## src/rtl/alu_seq_pkg.sv

```systemverilog
// Shared opcode and FSM state encodings for the sequential ALU and its iterative mul/div unit.
package alu_seq_pkg;

    localparam logic [3:0] OP_PASS = 4'h0;
    localparam logic [3:0] OP_NOT  = 4'h1;
    localparam logic [3:0] OP_ADD  = 4'h2;
    localparam logic [3:0] OP_SUB  = 4'h3;
    localparam logic [3:0] OP_AND  = 4'h4;
    localparam logic [3:0] OP_OR   = 4'h5;
    localparam logic [3:0] OP_NEGA = 4'h6;
    localparam logic [3:0] OP_NEGB = 4'h7;
    localparam logic [3:0] OP_XOR  = 4'h8;
    localparam logic [3:0] OP_SHL  = 4'h9;
    localparam logic [3:0] OP_SHR  = 4'hA;
    localparam logic [3:0] OP_SRA  = 4'hB;
    localparam logic [3:0] OP_MULU = 4'hC;
    localparam logic [3:0] OP_DIVU = 4'hD;

    localparam logic [1:0] ST_IDLE = 2'd0;
    localparam logic [1:0] ST_MUL  = 2'd1;
    localparam logic [1:0] ST_DIV  = 2'd2;

    // Divide by zero completes in one cycle, so it never occupies the iterative unit.
    function automatic logic is_multi(input logic [3:0] op, input logic b_nonzero);
        return (op == OP_MULU) || ((op == OP_DIVU) && b_nonzero);
    endfunction

endpackage

```

## src/rtl/alu_muldiv_iter.sv

```systemverilog
// Iterative unsigned multiply (shift-add) and divide (restoring), one step per clock,
// WIDTH steps per operation; last_o flags the step whose result is final.
module alu_muldiv_iter
    import alu_seq_pkg::*;
#(
    parameter  int WIDTH = 16,
    localparam int SHW   = $clog2(WIDTH)
) (
    input  logic             clk_i,
    input  logic             rst_ni,
    input  logic             start_i,
    input  logic             div_i,
    input  logic             step_i,
    input  logic [WIDTH-1:0] a_i,
    input  logic [WIDTH-1:0] b_i,
    output logic             last_o,
    output logic [WIDTH-1:0] lo_o,
    output logic [WIDTH-1:0] hi_o
);

    logic             div_q;
    logic [SHW-1:0]   cnt_q;
    logic [WIDTH-1:0] hi_q, lo_q, opd_q;
    logic [WIDTH-1:0] hi_d, lo_d;
    logic [WIDTH:0]   mul_sum;
    logic [WIDTH:0]   rem_sh;
    logic [WIDTH:0]   diff;

    // hi:lo is the running product (mul) or remainder:quotient-shift register (div).
    always_comb begin
        mul_sum = {1'b0, hi_q} + (lo_q[0] ? {1'b0, opd_q} : '0);
        rem_sh  = {hi_q, lo_q[WIDTH-1]};
        diff    = rem_sh - {1'b0, opd_q};
        hi_d    = hi_q;
        lo_d    = lo_q;
        if (div_q) begin
            if (!diff[WIDTH]) begin
                hi_d = diff[WIDTH-1:0];
                lo_d = {lo_q[WIDTH-2:0], 1'b1};
            end else begin
                hi_d = rem_sh[WIDTH-1:0];
                lo_d = {lo_q[WIDTH-2:0], 1'b0};
            end
        end else begin
            hi_d = mul_sum[WIDTH:1];
            lo_d = {mul_sum[0], lo_q[WIDTH-1:1]};
        end
    end

    assign last_o = step_i && (cnt_q == '0);
    assign lo_o   = lo_d;
    assign hi_o   = hi_d;

    always_ff @(posedge clk_i or negedge rst_ni) begin
        if (!rst_ni) begin
            div_q <= 1'b0;
            cnt_q <= '0;
            hi_q  <= '0;
            lo_q  <= '0;
            opd_q <= '0;
        end else if (start_i) begin
            div_q <= div_i;
            cnt_q <= SHW'(WIDTH - 1);
            hi_q  <= '0;
            lo_q  <= a_i;
            opd_q <= b_i;
        end else if (step_i) begin
            cnt_q <= cnt_q - SHW'(1);
            hi_q  <= hi_d;
            lo_q  <= lo_d;
        end
    end

endmodule

```

## src/rtl/alu_seq.sv

```systemverilog
// Registered multi-cycle ALU: single-cycle ops complete at the accepting edge, MULU/DIVU
// run on the iterative unit. States: IDLE | accept ops ; MUL | multiply steps ; DIV | divide steps
module alu_seq
    import alu_seq_pkg::*;
#(
    parameter  int WIDTH = 16,
    localparam int SHW   = $clog2(WIDTH)
) (
    input  logic             clk_i,
    input  logic             rst_ni,
    input  logic             start_i,
    input  logic [3:0]       op_i,
    input  logic [WIDTH-1:0] a_i,
    input  logic [WIDTH-1:0] b_i,
    output logic [WIDTH-1:0] y_o,
    output logic [WIDTH-1:0] y_hi_o,
    output logic             busy_o,
    output logic             done_o,
    output logic             carry_o,
    output logic             overflow_o,
    output logic             zero_o,
    output logic             negative_o,
    output logic             div_by_zero_o
);

    localparam int               MSB   = WIDTH - 1;
    localparam logic [WIDTH-1:0] ONE   = {{(WIDTH-1){1'b0}}, 1'b1};
    localparam logic [WIDTH-1:0] MIN_S = {1'b1, {(WIDTH-1){1'b0}}};

    logic [1:0]       state_q, state_d;
    logic             done_q, done_d;
    logic [WIDTH-1:0] y_q, y_d, y_hi_q, y_hi_d;
    logic             carry_q, carry_d, ovf_q, ovf_d;
    logic             zero_q, zero_d, neg_q, neg_d, dbz_q, dbz_d;

    logic                    md_start, md_step, md_last;
    logic [WIDTH-1:0]        md_lo, md_hi;
    logic [SHW-1:0]          sh;
    logic [WIDTH:0]          add_ext, sub_ext, shl_ext, shr_ext, sra_ext;
    logic signed [WIDTH:0]   sra_src;
    logic [WIDTH-1:0]        neg_a, neg_b;
    logic [WIDTH-1:0]        s_y, s_hi;
    logic                    s_c, s_v, s_dbz;

    assign md_start = (state_q == ST_IDLE) && start_i && is_multi(op_i, b_i != '0);
    assign md_step  = (state_q != ST_IDLE);

    alu_muldiv_iter #(.WIDTH(WIDTH)) u_muldiv (
        .clk_i   (clk_i),
        .rst_ni  (rst_ni),
        .start_i (md_start),
        .div_i   (op_i == OP_DIVU),
        .step_i  (md_step),
        .a_i     (a_i),
        .b_i     (b_i),
        .last_o  (md_last),
        .lo_o    (md_lo),
        .hi_o    (md_hi)
    );

    // Shifts carry one guard bit so the last bit shifted out falls into it (0 for amount 0).
    always_comb begin
        sh      = b_i[SHW-1:0];
        add_ext = {1'b0, a_i} + {1'b0, b_i};
        sub_ext = {1'b0, a_i} - {1'b0, b_i};
        shl_ext = {1'b0, a_i} << sh;
        shr_ext = {a_i, 1'b0} >> sh;
        sra_src = {a_i, 1'b0};
        sra_ext = sra_src >>> sh;
        neg_a   = ~a_i + ONE;
        neg_b   = ~b_i + ONE;
    end

    always_comb begin
        s_y   = a_i;
        s_hi  = '0;
        s_c   = 1'b0;
        s_v   = 1'b0;
        s_dbz = 1'b0;
        case (op_i)
            OP_PASS: s_y = a_i;
            OP_NOT:  s_y = ~a_i;
            OP_ADD: begin
                {s_c, s_y} = add_ext;
                s_v = (a_i[MSB] == b_i[MSB]) && (add_ext[MSB] != a_i[MSB]);
            end
            OP_SUB: begin
                {s_c, s_y} = sub_ext;
                s_v = (a_i[MSB] != b_i[MSB]) && (sub_ext[MSB] != a_i[MSB]);
            end
            OP_AND:  s_y = a_i & b_i;
            OP_OR:   s_y = a_i | b_i;
            OP_XOR:  s_y = a_i ^ b_i;
            OP_NEGA: begin
                s_y = neg_a;
                s_c = (a_i != '0);
                s_v = (a_i == MIN_S);
            end
            OP_NEGB: begin
                s_y = neg_b;
                s_c = (b_i != '0);
                s_v = (b_i == MIN_S);
            end
            OP_SHL:  {s_c, s_y} = shl_ext;
            OP_SHR:  {s_y, s_c} = shr_ext;
            OP_SRA:  {s_y, s_c} = sra_ext;
            OP_DIVU: begin
                s_y   = '1;
                s_hi  = a_i;
                s_dbz = 1'b1;
            end
            default: s_y = a_i;
        endcase
    end

    always_comb begin
        state_d = state_q;
        done_d  = 1'b0;
        y_d     = y_q;
        y_hi_d  = y_hi_q;
        carry_d = carry_q;
        ovf_d   = ovf_q;
        zero_d  = zero_q;
        neg_d   = neg_q;
        dbz_d   = dbz_q;
        case (state_q)
            ST_IDLE: begin
                if (md_start) begin
                    state_d = (op_i == OP_MULU) ? ST_MUL : ST_DIV;
                end else if (start_i) begin
                    done_d  = 1'b1;
                    y_d     = s_y;
                    y_hi_d  = s_hi;
                    carry_d = s_c;
                    ovf_d   = s_v;
                    zero_d  = (s_y == '0);
                    neg_d   = s_y[MSB];
                    dbz_d   = s_dbz;
                end
            end
            ST_MUL, ST_DIV: begin
                if (md_last) begin
                    state_d = ST_IDLE;
                    done_d  = 1'b1;
                    y_d     = md_lo;
                    y_hi_d  = md_hi;
                    carry_d = (state_q == ST_MUL) && (md_hi != '0);
                    ovf_d   = 1'b0;
                    zero_d  = (state_q == ST_MUL) ? ({md_hi, md_lo} == '0) : (md_lo == '0);
                    neg_d   = md_lo[MSB];
                    dbz_d   = 1'b0;
                end
            end
            default: state_d = ST_IDLE;
        endcase
    end

    always_ff @(posedge clk_i or negedge rst_ni) begin
        if (!rst_ni) begin
            state_q <= ST_IDLE;
            done_q  <= 1'b0;
            y_q     <= '0;
            y_hi_q  <= '0;
            carry_q <= 1'b0;
            ovf_q   <= 1'b0;
            zero_q  <= 1'b0;
            neg_q   <= 1'b0;
            dbz_q   <= 1'b0;
        end else begin
            state_q <= state_d;
            done_q  <= done_d;
            y_q     <= y_d;
            y_hi_q  <= y_hi_d;
            carry_q <= carry_d;
            ovf_q   <= ovf_d;
            zero_q  <= zero_d;
            neg_q   <= neg_d;
            dbz_q   <= dbz_d;
        end
    end

    assign y_o           = y_q;
    assign y_hi_o        = y_hi_q;
    assign busy_o        = (state_q != ST_IDLE);
    assign done_o        = done_q;
    assign carry_o       = carry_q;
    assign overflow_o    = ovf_q;
    assign zero_o        = zero_q;
    assign negative_o    = neg_q;
    assign div_by_zero_o = dbz_q;

endmodule
```

## config.mk

```make
export PLATFORM = asap7
export DESIGN_NAME = alu_seq
export DESIGN_NICKNAME = d
export VERILOG_FILES = /design/src/rtl/alu_seq_pkg.sv /design/src/rtl/alu_muldiv_iter.sv /design/src/rtl/alu_seq.sv
export SDC_FILE = /design/constraint.sdc
export NUM_CORES = 1
export LEC_CHECK = 0
export BUFFER_PORTS_ARGS = -buffer_cell BUFx2_ASAP7_75t_R
export CAP_MARGIN = 20
export CORE_MARGIN = 3
export CORE_UTILIZATION = 32
export CORNER = BC
export DETAILED_ROUTE_END_ITERATION = 10
export GPL_TIMING_DRIVEN = 0
export SLEW_MARGIN = 10
export SYNTH_ARGS = -nofsm -noshare
export SYNTH_HDL_FRONTEND = slang
export SYNTH_SLANG_ARGS = --single-unit
```

## constraint.sdc

```tcl
# times in ps, capacitances in fF
create_clock -name clk_i -period 575 [get_ports clk_i]
set_input_delay 57.5 -clock clk_i [delete_from_list [all_inputs] [get_ports clk_i]]
set_output_delay 57.5 -clock clk_i [all_outputs]
set_load 3 [all_outputs]
```

# --- Yosys cells after proc, flatten, opt, wreduce, memory -nomap -nowiden ---
# Index checks and enable logic that the tools add are counted.
totals:
  in_bits: 39
  register_bits: 93
  out_inout_bits: 39
  elab_cells: 128
classes:
  reduce_logical: 22
  n_eq_ne: 25
  shifts: 3
  n_addsub: 7
  bitwise_logic: 5
  muxes: 52
op_table:
  columns: ["cell", "count"]
  rows:
  - ["16-bit two-way mux", 15]
  - ["16-bit one-hot mux with 12 select lines", 1]
  - ["16-bit one-hot mux with 2 select lines", 2]
  - ["16-bit nonzero test", 3]
  - ["16-bit by 1-bit adder with 16-bit output, second input constant", 2]
  - ["16-bit equality test, second input constant", 2]
  - ["16-bit zero test", 2]
  - ["32-bit zero test", 1]
  - ["16-bit NOT", 2]
  - ["4-bit equality test, second input constant", 6]
  - ["1-bit two-way mux", 20]
  - ["16-bit by 16-bit adder with 17-bit output", 1]
  - ["16-bit by 17-bit adder with 17-bit output", 1]
  - ["16-bit by 4-bit << shifter with 17-bit output", 1]
  - ["17-bit by 4-bit >> shifter with 17-bit output", 1]
  - ["17-bit by 4-bit >>> shifter with 17-bit output", 1]
  - ["16-bit by 16-bit subtractor with 17-bit output", 1]
  - ["17-bit by 16-bit subtractor with 17-bit output", 1]
  - ["16-bit bitwise AND", 1]
  - ["4-bit by 3-bit equality test with 1-bit output, second input constant", 4]
  - ["16-bit bitwise OR", 1]
  - ["16-bit XOR", 1]
  - ["1-bit one-hot mux with 2 select lines", 6]
  - ["4-bit by 2-bit equality test with 1-bit output, second input constant", 2]
  - ["other kinds (20)", 36]

# --- Longest topological paths before layout ---
# Gate-level depths: netlist of run 1.
depth:
  word_depth: 7
  ltp_mapped: 19
  depth_no_buf: 15

# --- Cells and area by module ---
# Synthesis of run 1 repeated with hierarchy kept, for this count alone.
unflattened:
  hier_cells: 1669
  area_unflattened_um2: 196.597
by_module_without_submodules:
  columns: ["mod", "seq_area_each_um2", "area_each_um2", "n_inst", "cells_each"]
  rows:
  - ["alu_seq", 14.784, 116.290, 1, 1025]
  - ["alu_muldiv_iter", 20.091, 80.307, 1, 644]

# --- Worst setup path after synthesis of run 1 ---
# Ideal clock, no wire load.
synth_path:
  kind: "register -> register"
  start: "register u_muldiv.lo_q[0]"
  end: "register zero_q, in the netlist zero_o"
  setup_ps: 14.9
  setup_slack_ps: 83.1
  stages_incl_launch_ff: 20
  required_ps: 560.1
  path_buffers: 4
  synth_period_minus_slack_ps: 491.9
  t_arrival_ps: 477.0
  path_cell_list: "DFFASRHQNx1 -> BUFx2 -> BUFx2 -> BUFx2 -> BUFx2 -> OR3x1 -> INVx1 -> FAx1 -> OA21x2 -> OR3x1 -> AO33x2 -> AO32x1 -> AO21x1 -> OAI22x1 -> XOR2x2 -> AOI22x1 -> AND5x1 -> AND5x1 -> AO21x1 -> AO32x1"
synth_between:
  elab_chain_cells: 7
  elab_cells_between_ends: 9
  classes_between: "add/sub: 1; mux: 6; reduce/logical: 2"
synth_lines:
  columns: ["element", "line", "source"]
  rows:
  - ["start, declared", "alu_muldiv_iter.sv:23", "logic [WIDTH-1:0] hi_q, lo_q, opd_q;"]
  - ["start signal, assigned", "alu_muldiv_iter.sv:65", "lo_q <= a_i;"]
  - ["start signal, assigned", "alu_muldiv_iter.sv:70", "lo_q <= lo_d;"]
  - ["16-bit two-way mux", "alu_muldiv_iter.sv:31", "mul_sum = {1'b0, hi_q} + (lo_q[0] ? {1'b0, opd_q} : '0);"]
  - ["16-bit by 17-bit adder with 17-bit output", "alu_muldiv_iter.sv:31", null]
  - ["16-bit two-way mux", "alu_muldiv_iter.sv:36", "if (div_q) begin"]
  - ["32-bit zero test or 16-bit zero test (tied branches)", "alu_seq.sv:149", "zero_d = (state_q == ST_MUL) ? ({md_hi, md_lo} == '0) : (md_lo == '0);"]
  - ["1-bit two-way mux *", "alu_seq.sv:149", null]
  - ["1-bit two-way mux *", "alu_seq.sv:142", "if (md_last) begin"]
  - ["1-bit one-hot mux with 2 select lines *", "alu_seq.sv:126", "case (state_q)"]
  - ["end signal, assigned", "alu_seq.sv:176", "zero_q <= zero_d;"]
  - ["end, declared", "alu_seq.sv:34", "logic zero_q, zero_d, neg_q, neg_d, dbz_q, dbz_d;"]
# Mark *: on every way between the ends. The rest lies on a longest branch, timed or not. The select of a mux whose other input is x is not followed.
# A chain may end at the register's enable or synchronous reset.

# --- Worst setup path after layout of run 1 ---
# Ends and elaborated chain as after synthesis.

==> impl_metrics.env, run 1 <==
export IMPL_finalHoldViolations=0
export IMPL_start_util_pct=32.5
export IMPL_clock_sinks=92
export IMPL_rr_endpoint="zero_o$_DFFE_PN0P_"
export IMPL_syn2layout_area_growth_pct=8.72
export IMPL_highest_layer="M7"
export IMPL_yosysSeqAreaShare_pct=17.9
export IMPL_critical_path_class="reg2reg"
export IMPL_power_density_nw_per_um2=13900
export IMPL_multiInputGateArea_um2=142
export IMPL_vias_per_cell=8.91
export IMPL_cts_tree="built"
export IMPL_cts_setup_buffers=0
export IMPL_ctsHoldBuffers=0
export IMPL_drt_drc_violations_left=0
export IMPL_gp_congestion=0.651
export IMPL_critPathRequiredTime_ps=605
export IMPL_routed_wl_m4_um=946
export IMPL_first_global_vias=15100
export IMPL_postRouteAntennaNets=0
export IMPL_p_leak_nw=124
export IMPL_cts_htree_levels=3
export IMPL_min_path_type="in2async"
export IMPL_rrSetupSlack_ps=15
export IMPL_vdd_drop_max_mv=5.73
export IMPL_insertion_delay_ps=44
export IMPL_drive_gt1_share_pct=39.3
export IMPL_dp_slack_ps=27.3
export IMPL_area_sequential_um2=34.9
export IMPL_crit_path_max_incr_delay_ps=50
export IMPL_cpMaxStageDelayCell="DFFASRHQNx1"
export IMPL_m2_length_um=2250
export IMPL_min_period_ps=560
export IMPL_rr_startpoint="u_muldiv.lo_q[0]$_DFFE_PN0P_"
export IMPL_grt_pass1_wl_um=9550
export IMPL_synth_seq_cells=92
export IMPL_drtIter0Drc=539
export IMPL_max_cap_violations=0
export IMPL_skew_ps=3.36
export IMPL_wl_m3_um=3350
export IMPL_rsz0062_at_grt="false"
export IMPL_path_cells="BUFx2 -> BUFx2 -> BUFx2 -> BUFx2 -> OR3x1 -> INVx1 -> FAx1 -> OA21x2 -> OR3x1 -> AO33x2 -> AO32x1 -> AO21x1 -> OAI22x1 -> XOR2x2 -> AOI22x1 -> AND5x1 -> AND5x1 -> AO21x1 -> AO32x1"
export IMPL_status="complete, no violations"
export IMPL_cts_max_path_buffers=2
export IMPL_worst_slew_pin_slew_ps=86.5
export IMPL_fin_crit_sh_pct=97.5
export IMPL_core_area_um2=598
export IMPL_crit_family="compound AO/OA/AOI/OAI gates"
export IMPL_cp_start_kind="flop"
export IMPL_end_kind="flop"
export IMPL_worst_path_buf_inv=5
export IMPL_cp_arrival_ps=591
export IMPL_reg2reg_depth=19
export IMPL_root_buffer="BUFx8"
export IMPL_drt_total_wl_um=6770
export IMPL_diodes=0
export IMPL_route_vias_total=18100
export IMPL_ioPinCount=78
export IMPL_cp_common_cell="BUFx2"
export IMPL_grt_max_degree=38
export IMPL_grt_overflow=0
export IMPL_whs_ps=25.8
export IMPL_first_pass_iters=4
export IMPL_relSlewSlack_pct=73.0
export IMPL_fill_cells=2923
export IMPL_post_cts_resized=0
export IMPL_dieArea_um2=940
export IMPL_synthDistinctLibCells=47
export IMPL_wl_per_cell_um=3.34
export IMPL_synthFlopType="DFFASRHQNx1"
export IMPL_crit_fanout=10
export IMPL_nets=1888
export IMPL_cts_clk_slew_worst_paths_ps=15
export IMPL_slew_viol_final=0
export IMPL_ys_warn_count=1
export IMPL_cts_buffers=9
export IMPL_fp_dieH_um=30.7
export IMPL_worst_slack_ps=14.6
export IMPL_dieWidth_um=30.7
export IMPL_async_flop_share_pct=100
export IMPL_netlist_area_um2=195
export IMPL_max_freq_mhz=1780
export IMPL_dp_hpwl_um=5440
export IMPL_synth_cells=1675
export IMPL_num_rows=90
export IMPL_setup_violations=0
export IMPL_numPortBuffers=65
export IMPL_postSynthAreaPerCell_um2=0.116
export IMPL_setup_tns_final_ps=0
export IMPL_grt_use_total_pct=8.25
==> metrics by stage <==
step / instance area, um2 / utilization, % / total power [mW] / std cells
2_1_floorplan: 199 / - / 2.37 / 1766
3_5_place_dp: 209 / 35.0 / 2.73 / 2013
3_3_place_gp: 209 / 34.9 / 2.73 / 2011
6_report: 212 / 35.4 / 2.93 / 2029
4_1_cts: 212 / 35.4 / 2.92 / 2029
5_1_grt: 212 / 35.4 / 3.02 / 2029
==> synthesized netlist by cell type, types with 45 or more instances <==
master       instances  share of area [%]
XNOR2x2             72                5.9
OAI21x1             58                3.5
DFFASRHQNx1         92                 18
NAND2x1             98                4.4
OA21x2              85                4.5
AND2x2             127                5.7
BUFx2              146                5.5
OA211x2             58                3.5
INVx1              151                3.4
AO21x1             168                7.6
OR3x1               71                3.2
NOR2x1              81                3.6
AOI21x1             45                2.7
AND3x1              57                2.6
==> sequential cells by signal, indices dropped and copies added, names as in the netlist, 2 cells and up <==
name,cells
u_muldiv.hi_q,16
y_hi_o,16
state_q,2
y_o,16
u_muldiv.opd_q,16
u_muldiv.cnt_q,4
u_muldiv.lo_q,16
==> where the power goes <==
group / switching (mW) / internal, mW / total [mW]
sequential: 0.0843 / 0.405 / 0.489
combinational: 1.23 / 1.03 / 2.26
clock: 0.0957 / 0.0898 / 0.186
total: 1.41 / 1.53 / 2.93
==> layout make-up <==
class	count	share of cell area, %
plain buffers	154	5.42
clock buffers	10	0.855
clock inverters	6	0.262
inverters	152	3.15
multi-input cells	1276	66.9
flip-flops and latches	92	16.5
well taps	180	2.48
tie cells	92	1.90
repair buffers	67	2.54
==> layout by cell type, fill, tap and decap left out, types with 9 or more instances in the layout <==
| cell | Yosys | routed |
|---|---|---|
| AND2x2 | 127 | 127 |
| AND3x1 | 57 | 57 |
| AND4x1 | 22 | 22 |
| AO21x1 | 168 | 168 |
| AO221x1 | 44 | 44 |
| AO222x2 | 9 | 9 |
| AO22x1 | 13 | 13 |
| AO32x1 | 30 | 30 |
| AOI21x1 | 45 | 45 |
| AOI22x1 | 16 | 16 |
| BUFx2 | 146 | 211 |
| BUFx8 | 0 | 9 |
| DFFASRHQNx1 | 92 | 92 |
| INVx1 | 151 | 151 |
| MAJx2 | 37 | 37 |
| NAND2x1 | 98 | 98 |
| NOR2x1 | 81 | 81 |
| OA211x2 | 58 | 58 |
| OA21x2 | 85 | 85 |
| OA31x2 | 12 | 12 |
| OAI21x1 | 58 | 58 |
| OAI22x1 | 13 | 13 |
| OR2x2 | 29 | 29 |
| OR3x1 | 71 | 71 |
| OR4x1 | 25 | 25 |
| TIEHIx1 | 1 | 92 |
| XNOR2x2 | 72 | 72 |
| XOR2x2 | 29 | 29 |
==> kinds of logic (layout without fill, tap and decap cells) <==
| logic type | count (synthesis) | count (layout) | synth area share, % |
|---|---|---|---|
| adder cells (fa/ha/maj) | 42 | 42 | 3.02 |
| buffers and inverters | 306 | 389 | 9.31 |
| XOR/XNOR | 102 | 102 | 8.42 |
| AND/OR/NAND/NOR | 538 | 538 | 25.2 |
| AO/OA/AOI/OAI | 594 | 594 | 36.1 |
| other | 1 | 92 | 0.0225 |
| flip-flops | 92 | 92 | 17.9 |
==> worst reg2reg max path: stages (launching register included) <==
cell and delay (ps):
DFFASRHQNx1 50, BUFx2 31, BUFx2 32, BUFx2 31, BUFx2 39, OR3x1 27
INVx1 12, FAx1 29, OA21x2 27, OR3x1 22, AO33x2 33, AO32x1 27
AO21x1 22, OAI22x1 18, XOR2x2 24, AOI22x1 19, AND5x1 34, AND5x1 28
AO21x1 22, AO32x1 21
==> worst max-delay path by stage <==
stage | startpoint | endpoint | slack (ps) | depth (start not counted)
5_1_grt | u_muldiv.lo_q[0]$_DFFE_PN0P_ | zero_o$_DFFE_PN0P_ | 6 | 19
3_5_place_dp | u_muldiv.lo_q[0]$_DFFE_PN0P_ | zero_o$_DFFE_PN0P_ | 27 | 19
6_report | u_muldiv.lo_q[0]$_DFFE_PN0P_ | zero_o$_DFFE_PN0P_ | 15 | 19
3_3_place_gp | u_muldiv.lo_q[0]$_DFFE_PN0P_ | zero_o$_DFFE_PN0P_ | 28 | 19
4_1_cts | u_muldiv.lo_q[0]$_DFFE_PN0P_ | zero_o$_DFFE_PN0P_ | 25 | 19
2_1_floorplan | u_muldiv.lo_q[0]$_DFFE_PN0P_ | zero_o$_DFFE_PN0P_ | 83 | 19
==> metal layers <==
metal,GRT usage (%),vias up
M2,17.9,10100
M4,2.75,198
M3,17.3,1590
M1,-,6221
M6,0,4
M5,1.80,12
M7,0,-
(Power assumes the default switching activity.)
==> run 2: changes to the inputs <==
--- a/config.mk
+++ b/config.mk
@@ -5,6 +5,7 @@
 export SDC_FILE = /design/constraint.sdc
 export NUM_CORES = 1
 export LEC_CHECK = 0
+export ABC_AREA = 1
 export BUFFER_PORTS_ARGS = -buffer_cell BUFx2_ASAP7_75t_R
 export CAP_MARGIN = 20
 export CORE_MARGIN = 3
==> impl_metrics.env, run 2 <==
export IMPL_status="complete, no violations"
export IMPL_min_period_ps=385
export IMPL_cts_tree="built"
export IMPL_swShare_pct=52.7
export IMPL_drt_drc_violations_left=0
export IMPL_worst_slew_pin_slew_ps=117
export IMPL_critical_path_class="reg2reg"
export IMPL_grt_use_total_pct=7.73
export IMPL_crit_fanout=10
export IMPL_dieArea_um2=966
export IMPL_yosysSeqAreaShare_pct=17.3
export IMPL_finalHoldViolations=0
export IMPL_synth_top_area_share_pct=17.3
export IMPL_end_kind="flop"
export IMPL_min_path_type="in2async"
export IMPL_max_freq_mhz=2600
export IMPL_nets=2052
export IMPL_synthDistinctLibCells=42
export IMPL_synth_cells=1844
export IMPL_post_cts_resized=0
export IMPL_p_sw_mw=1.39
export IMPL_drtIter0Drc=349
export IMPL_first_pass_iters=4
export IMPL_ys_warn_count=1
export IMPL_postRouteAntennaNets=0
export IMPL_dieWidth_um=31.1
export IMPL_fp_dieH_um=31.1
export IMPL_grt_overflow=0
export IMPL_ctsHoldBuffers=0
export IMPL_grt_max_degree=38
export IMPL_yosysTopAreaCell="DFFASRHQNx1"
export IMPL_ioPinCount=78
export IMPL_gp_congestion=0.628
export IMPL_top_usage_layer="M3"
export IMPL_relSlewSlack_pct=63.4
export IMPL_cp_arrival_ps=415
export IMPL_cts_setup_buffers=0
export IMPL_pwr_share_comb_pct=74.7
export IMPL_cts_max_path_buffers=2
export IMPL_reg2reg_depth=17
export IMPL_start_util_pct=32.8
export IMPL_m2_length_um=2150
export IMPL_insertion_delay_ps=45
export IMPL_critPathRequiredTime_ps=604
export IMPL_yosysMostFrequentCell="NOR2x1"
export IMPL_wl_m3_um=3280
export IMPL_cts_buffers=9
export IMPL_power_density_nw_per_um2=12100
export IMPL_whs_ps=27.0
export IMPL_drt_total_wl_um=6410
export IMPL_wl_per_cell_um=2.92
export IMPL_use_m2_pct=16.4
export IMPL_drive_gt1_share_pct=21.1
export IMPL_slew_viol_final=0
export IMPL_vias_per_cell=7.74
export IMPL_power_frac_seq_pct=18.4
export IMPL_setup_violations=0
export IMPL_synth_seq_cells=92
export IMPL_numPortBuffers=60
export IMPL_dp_slack_ps=153
export IMPL_max_cap_violations=0
export IMPL_diodes=0
export IMPL_setup_tns_final_ps=0
export IMPL_synth_area_top_cells="DFFASRHQNx1, NOR2x1, NAND2x1"
export IMPL_first_global_vias=15000
export IMPL_skew_ps=4.76
export IMPL_synthFlopType="DFFASRHQNx1"
export IMPL_route_vias_total=17000
export IMPL_routed_wl_m4_um=682
export IMPL_netlist_area_um2=201
export IMPL_grt_pass1_wl_um=9210
export IMPL_p_leak_nw=124
export IMPL_gr_usage_m3_pct=16.7
export IMPL_worst_slack_ps=190
export IMPL_fin_crit_sh_pct=67.0
export IMPL_core_area_um2=614
export IMPL_synthTopCellsByCount="NOR2x1, INVx1, NAND2x1, AOI21x1, OAI21x1"
export IMPL_cts_htree_levels=3
export IMPL_vdd_drop_max_mv=4.10
export IMPL_clock_sinks=92
export IMPL_final_cell_mix="NOR2x1, INVx1, NAND2x1, AOI21x1, OAI21x1"
export IMPL_dp_hpwl_um=5370
export IMPL_m4_usage_pct=1.77
export IMPL_clockPowerShare_pct=6.9
export IMPL_num_rows=91
export IMPL_rsz0062_at_grt="false"
export IMPL_async_flop_share_pct=100
export IMPL_final_common_cell="NOR2x1"
export IMPL_internal_power_mw=1.25
export IMPL_cts_clk_slew_worst_paths_ps=18
export IMPL_cp_start_kind="flop"
export IMPL_postSynthAreaPerCell_um2=0.109
export IMPL_root_buffer="BUFx8"
export IMPL_syn2layout_area_growth_pct=8.36
## run 2: power groups by stage
stage / clock network, mW / logic [mW] / registers (mW)
final: 0.182 / 1.97 / 0.485
after detailed placement: 0 / 1.96 / 0.490
after global placement: 0 / 1.94 / 0.491
after CTS: 0.183 / 1.96 / 0.485
after global routing: 0.190 / 2.04 / 0.491
after floorplan: 0 / 1.68 / 0.473
## run 2: per-layer routing
layer  vias to the layer above  part of all wire (%)
M2                        9427                    33
M3                        1152                    51
M1                        6260                     -
M7                           -                     0
M4                         159                    11
M5                           2                   4.6
M6                           0                     0
## run 2: cells by family after synthesis
family	Yosys count	share of synthesized area, %
and+or+nand+nor	718	33.6
xor gates and xnor gates	66	5.26
other	1	0.0217
buffers and inverters	368	9.77
DFF	92	17.3
AOI/OAI and AO/OA	588	33.1
adders and majority gates	11	0.899
## run 2: critical path, stage by stage (launching register included)
cell         delay, ps
DFFASRHQNx1         48
BUFx2               35
NOR3x1              32
FAx1                33
INVx1               21
NAND2x1             20
AOI21x1             18
AOI21x1             22
OAI21x1             11
XOR2x2              25
NOR2x1               9
AOI21x1             22
NAND2x1             11
NOR2x1               9
NAND2x1              8
OAI21x1             18
AOI21x1             12
AOI21x1             10
## run 2: final cells by class
class / count / area (um2)
Timing Repair Buffer: 62 / 5.02
Clock inverter: 6 / 0.773
Multi-Input combinational cell: 1383 / 147
Fill cell: 3088 / 396
Inverter: 275 / 12.2
Sequential cell: 92 / 34.9
Tap cell: 182 / 5.31
Tie cell: 92 / 4.02
Buffer: 93 / 7.46
Clock buffer: 10 / 1.75
## run 2: path summary, 6_finish.rpt
check	end	startpoint	slack, ps
max	zero_o$_DFFE_PN0P_	u_muldiv.lo_q[0]$_DFFE_PN0P_	190
min	y_hi_o[4]$_DFFE_PN0P_	rst_ni	27
max reg2reg	zero_o$_DFFE_PN0P_	u_muldiv.lo_q[0]$_DFFE_PN0P_	190
min reg2reg	overflow_o$_DFFE_PN0P_	overflow_o$_DFFE_PN0P_	38
max in group asynchronous	u_muldiv.lo_q[4]$_DFFE_PN0P_	rst_ni	462
min in group clk_i	y_hi_o[2]$_DFFE_PN0P_	a_i[2]	38
## run 2: stage by stage
step / instances / total power, mW / cell area (um2) / util, %
5_1_grt: 2195 / 2.72 / 218 / 35.5
2_1_floorplan: 1935 / 2.15 / 205 / -
3_3_place_gp: 2177 / 2.43 / 215 / 35.0
6_report: 2195 / 2.63 / 218 / 35.5
3_5_place_dp: 2179 / 2.45 / 216 / 35.1
4_1_cts: 2195 / 2.63 / 218 / 35.5
